==> config.mk <==
export PLATFORM = asap7
export DESIGN_NAME = vend_state_ctrl
export DESIGN_NICKNAME = d
export VERILOG_FILES = /design/src/rtl/vend_state_ctrl.sv
export SDC_FILE = /design/constraint.sdc
export NUM_CORES = 1
export LEC_CHECK = 0
export BUFFER_PORTS_ARGS = -buffer_cell BUFx2_ASAP7_75t_R
export CAP_MARGIN = 30
export CELL_PAD_IN_SITES_DETAIL_PLACEMENT = 0
export CELL_PAD_IN_SITES_GLOBAL_PLACEMENT = 1
export CORE_ASPECT_RATIO = 1.75
export CORE_MARGIN = 1
export CORE_UTILIZATION = 45
export CORNER = TC
export DETAILED_ROUTE_END_ITERATION = 16
export MAX_ROUTING_LAYER = M5
export PLACE_DENSITY_LB_ADDON = 0.1
export SYNTH_ARGS = -nofsm -noshare
export SYNTH_HDL_FRONTEND = slang
export SYNTH_SLANG_ARGS = --single-unit
==> constraint.sdc <==
# times in ps, capacitances in fF
create_clock -name clk -period 810 [get_ports clk]
set_clock_uncertainty 15 [all_clocks]
set_input_delay 0 -clock clk [delete_from_list [all_inputs] [get_ports clk]]
set_output_delay 0 -clock clk [all_outputs]
set_load 5 [all_outputs]
==> src/rtl/vend_state_ctrl.sv <==
// ============================================================================
// vend_state_ctrl : coin/credit FSM feeding the vending output-decode stage
// Revision 1.0
// ============================================================================
`default_nettype none

module vend_state_ctrl #(
   parameter int PRICE          = 15,
   parameter int CREDIT_W       = 6,
   parameter int HOLD_CYCLES    = 4,
   parameter int TIMEOUT_CYCLES = 1000
) (
   input  logic                clk,
   input  logic                rst_n,
   input  logic                coin_5,
   input  logic                coin_10,
   input  logic                cancel,
   output logic [1:0]          current_state,
   output logic [CREDIT_W-1:0] change_amt,
   output logic [CREDIT_W-1:0] credit,
   output logic                coin_reject,
   output logic                busy
);

   localparam int HOLD_W = $clog2(HOLD_CYCLES + 1);
   localparam int TMO_W  = $clog2(TIMEOUT_CYCLES + 1);

   localparam logic [CREDIT_W:0]   C_PRICE     = (CREDIT_W+1)'(PRICE);
   localparam logic [HOLD_W-1:0]   C_HOLD_LAST = HOLD_W'(HOLD_CYCLES - 1);
   localparam logic [TMO_W-1:0]    C_TMO_LAST  = TMO_W'(TIMEOUT_CYCLES - 1);

   typedef enum logic [2:0] {
      S_IDLE     = 3'd0,
      S_COLLECT  = 3'd1,
      S_REFUND   = 3'd2,
      S_VEND     = 3'd3,
      S_VEND_CHG = 3'd4
   } state_t;

   state_t              state_q, state_d;
   logic [1:0]          code_q, code_d;
   logic [CREDIT_W-1:0] credit_q, credit_d;
   logic [CREDIT_W-1:0] change_q, change_d;
   logic                reject_q, reject_d;
   logic                busy_q, busy_d;
   logic [HOLD_W-1:0]   hold_q, hold_d;
   logic [TMO_W-1:0]    tmo_q, tmo_d;

   logic                w_collecting;
   logic                w_accept;
   logic [CREDIT_W:0]   w_coin_val;
   logic [CREDIT_W:0]   w_sum;
   logic [CREDIT_W-1:0] w_excess;

   // A coin counts only when it is the sole coin, cancel is low and we are not busy.
   assign w_collecting = (state_q == S_IDLE) || (state_q == S_COLLECT);
   assign w_accept     = w_collecting && (coin_5 ^ coin_10) && !cancel;
   assign w_coin_val   = coin_10 ? (CREDIT_W+1)'(10) : (CREDIT_W+1)'(5);
   assign w_sum        = {1'b0, credit_q} + w_coin_val;
   assign w_excess     = w_sum[CREDIT_W-1:0] - C_PRICE[CREDIT_W-1:0];

   always_comb begin
      state_d  = state_q;
      code_d   = code_q;
      credit_d = credit_q;
      change_d = change_q;
      busy_d   = busy_q;
      hold_d   = hold_q;
      tmo_d    = tmo_q;
      reject_d = (coin_5 || coin_10) && !w_accept;

      case (state_q)
         S_IDLE, S_COLLECT: begin
            if (w_accept) begin
               credit_d = w_sum[CREDIT_W-1:0];
               tmo_d    = '0;
               hold_d   = '0;
               if (w_sum < C_PRICE) begin
                  state_d = S_COLLECT;
                  code_d  = 2'b00;
                  busy_d  = 1'b0;
               end else if (w_sum == C_PRICE) begin
                  state_d  = S_VEND;
                  code_d   = 2'b10;
                  change_d = '0;
                  busy_d   = 1'b1;
               end else begin
                  state_d  = S_VEND_CHG;
                  code_d   = 2'b11;
                  change_d = w_excess;
                  busy_d   = 1'b1;
               end
            end else if (state_q == S_COLLECT) begin
               // Cancel and timeout landing together still give one refund.
               if (cancel || (tmo_q == C_TMO_LAST)) begin
                  state_d  = S_REFUND;
                  code_d   = 2'b01;
                  change_d = credit_q;
                  busy_d   = 1'b1;
                  hold_d   = '0;
                  tmo_d    = '0;
               end else begin
                  tmo_d = tmo_q + 1'b1;
               end
            end else begin
               tmo_d = '0;
            end
         end

         S_REFUND, S_VEND, S_VEND_CHG: begin
            if (hold_q == C_HOLD_LAST) begin
               state_d  = S_IDLE;
               code_d   = 2'b00;
               credit_d = '0;
               change_d = '0;
               busy_d   = 1'b0;
               hold_d   = '0;
            end else begin
               hold_d = hold_q + 1'b1;
            end
         end

         default: begin
            state_d  = S_IDLE;
            code_d   = 2'b00;
            credit_d = '0;
            change_d = '0;
            busy_d   = 1'b0;
            hold_d   = '0;
            tmo_d    = '0;
            reject_d = 1'b0;
         end
      endcase
   end

   always_ff @(posedge clk or negedge rst_n) begin
      if (!rst_n) begin
         state_q  <= S_IDLE;
         code_q   <= 2'b00;
         credit_q <= '0;
         change_q <= '0;
         reject_q <= 1'b0;
         busy_q   <= 1'b0;
         hold_q   <= '0;
         tmo_q    <= '0;
      end else begin
         state_q  <= state_d;
         code_q   <= code_d;
         credit_q <= credit_d;
         change_q <= change_d;
         reject_q <= reject_d;
         busy_q   <= busy_d;
         hold_q   <= hold_d;
         tmo_q    <= tmo_d;
      end
   end

   assign current_state = code_q;
   assign change_amt    = change_q;
   assign credit        = credit_q;
   assign coin_reject   = reject_q;
   assign busy          = busy_q;

endmodule

`default_nettype wire

==> metrics.csv <==
metric,value,unit
die_w,7.98,um
violations,hold timing,
dr_wl_m4,28,um
antenna_cells,0,
overflow,0,
syn-cell-area,28.1,um2
setup_tns,0,ps
yosys_warnings,1,
path_cells,"NAND2x1, NOR3x1, OA211x2, AO211x2, NAND2x1, OA31x2",
cp_max_fo,16,
ant_nets,0,
clock_latency,52,ps
cp_slowest_cell,DFFASRHQNx1,
numClockSinks,32,
slew_viol_final,0,
rsz0062_at_grt,false,
reg2regPathDepth,6,
grt_max_degree,33,
final_common_cell,BUFx2,
regToRegStartpoint,state_q[2],
tightest_slew,141,ps
grt_pass1_wl,906,um
numCtsBuffers,5,
crit_path_end_kind,register,
cp_data_required_time,829,ps
start_util,46.1,%
yosys.area_share.simple,21.0,%
rows,38,
synth-xor-area-share,5.70,%
grt_pass1_vias,1921,
hold_class,in2async,
ioPinCount,21,
synth_area_leader_cell,DFFASRHQNx1,
clk_pin_slew_worst_paths,30,ps
yosys_most_used_dff,DFFASRHQNx1,
slew_headroom,55.8,%
dpl_cell_area,32.6,um2
cp_slowest_stage_delay,79,ps
design_area,33.8,um2
via_per_inst,6.01,
path_common_cell,NAND2x1,
fin_crit_sh,42.7,%
whs,-0.966,ps
cts_root_buffer,BUFx2,
routed_wirelength,550,um
fmax,2890,MHz
portBuffers,20,
p_leak,21.6,nW
drt-m2-wl,180,um
wl_m3,324,um
track_usage,9.91,%
synth-async-reset-ratio,100,%
drt_iter0_markers,39,
cp.arrival,365,ps
synth_comb_area_leader,compound AO/OA/AOI/OAI gates,
synth-compound-area-share,24.1,%
ir_drop,0.00129,V
reg2reg_to,change_amt[5],
nFillCells,349,
final_hold_viol_count,3,
die_area,99.4,um2
die_y,12.5,um
clk_path_buf_depth,2,
postSynthAreaPerCell,0.143,um2
setup_violations,0,
fin_nets,260,
drive_gt1_share,34.8,%
pre_cts_ws,474,ps
dp_hpwl,425,um
cts_resized,0,
gp_congestion,0.576,
yosys_register_bits,32,
ys_top_cells_by_area,"DFFASRHQNx1 (43%), AO21x1 (5.9%), AND2x2 (4.0%)",
maxCapViolCount,0,
pwr_density_cell,7850,nW/um2
wire_per_inst,1.66,um
crit_path_start_kind,register,
h-tree-depth,2,
fin_crit,346,ps
synth_fa_ha_area_share,0,%
first_pass_iters,2,
cts_tree,built,
ys_types,35,
layout_common_cells,"BUFx2 (35), DFFASRHQNx1 (32), TIEHIx1 (32)",
outcome,finished with violations,
reg2reg_slack,464,ps
coreArea,60.9,um2
drc,0,
path_class,reg2reg,
yosys.area.top_type_share,43.1,%
area_growth,20.3,%
yosysSeqAreaShare,43.1,%
num_vias,1996,
cts.hold.buffers_added,8,
synthCells,196,
setup_slack,464,ps
post-cts-setup-buffers,0,
## kinds of logic after synthesis
| family | Yosys count |
|---|---|
| and+or+nand+nor | 64 |
| AOI/OAI and AO/OA | 58 |
| buffers and inverters | 31 |
| xor gates and xnor gates | 10 |
| other | 1 |
| DFF | 32 |
## report_power, final
part / switching (mW) / total [mW] / internal, mW
Sequential: 0.0169 / 0.0763 / 0.0594
Clock: 0.0154 / 0.0281 / 0.0128
Combinational: 0.0880 / 0.161 / 0.0732
## sequential cells by signal, indices dropped and copies added (netlist names)
register       cells
credit             6
hold_q             3
change_amt         6
state_q            3
current_state      2
coin_reject        1
tmo_q             10
busy               1
## through the flow
step | utilization [%] | hold WS (ps) | std cells | power, mW
finish | 55.5 | -0.966 | 332 | 0.266
global route | 55.5 | 1.05 | 332 | 0.277
CTS | 55.5 | 0.723 | 332 | 0.267
detailed placement | 53.4 | 14.7 | 316 | 0.238
global placement | 53.4 | 14.2 | 316 | 0.238
floorplan | - | -36.2 | 227 | 0.215
## synthesized netlist by cell type, types with 4 or more instances
cell,count
OR2x2,8
NAND2x1,12
AO21x1,19
OA21x2,7
AND3x1,10
BUFx2,6
AO22x1,8
OAI21x1,4
INVx1,22
OR3x1,10
OA211x2,7
AND2x2,13
DFFASRHQNx1,32
XNOR2x2,7
## layer usage
metal / part of all wire [%] / track usage [%] / up-vias
M1: - / - / 767
M2: 33 / 13.8 / 1146
M3: 59 / 18.0 / 67
M4: 5.1 / 2.10 / 16
M5: 3.1 / 2.51 / 0
M6: 0 / - / 0
M7: 0 / - / -
## worst max path at each step
stage,from,slack (ps),to,depth (start not counted)
floorplan,state_q[0],492,tmo_q[9],6
global placement,state_q[2],477,change_amt[5],6
detailed placement,state_q[2],474,change_amt[5],6
CTS,state_q[2],465,change_amt[5],6
global route,state_q[2],453,change_amt[5],6
finish,state_q[2],464,change_amt[5],6
## worst max-delay path: cells and delay by family, from the launching register on
kind,cells,cell delay [ps]
AO/OA/AOI/OAI,3,131
flip-flops,1,79
AND/OR/NAND/NOR,3,99
## final cells by class
cell class | instances | area [um2] | share of cell area, %
Inverter | 24 | 1.08 | 3.19
Clock buffer | 8 | 0.685 | 2.02
Sequential cell | 32 | 12.1 | 35.8
Timing Repair Buffer | 28 | 2.04 | 6.03
Tie cell | 32 | 1.40 | 4.14
Tap cell | 76 | 2.22 | 6.55
Multi-Input combinational cell | 132 | 14.3 | 42.2
(Power assumes the default switching activity.)
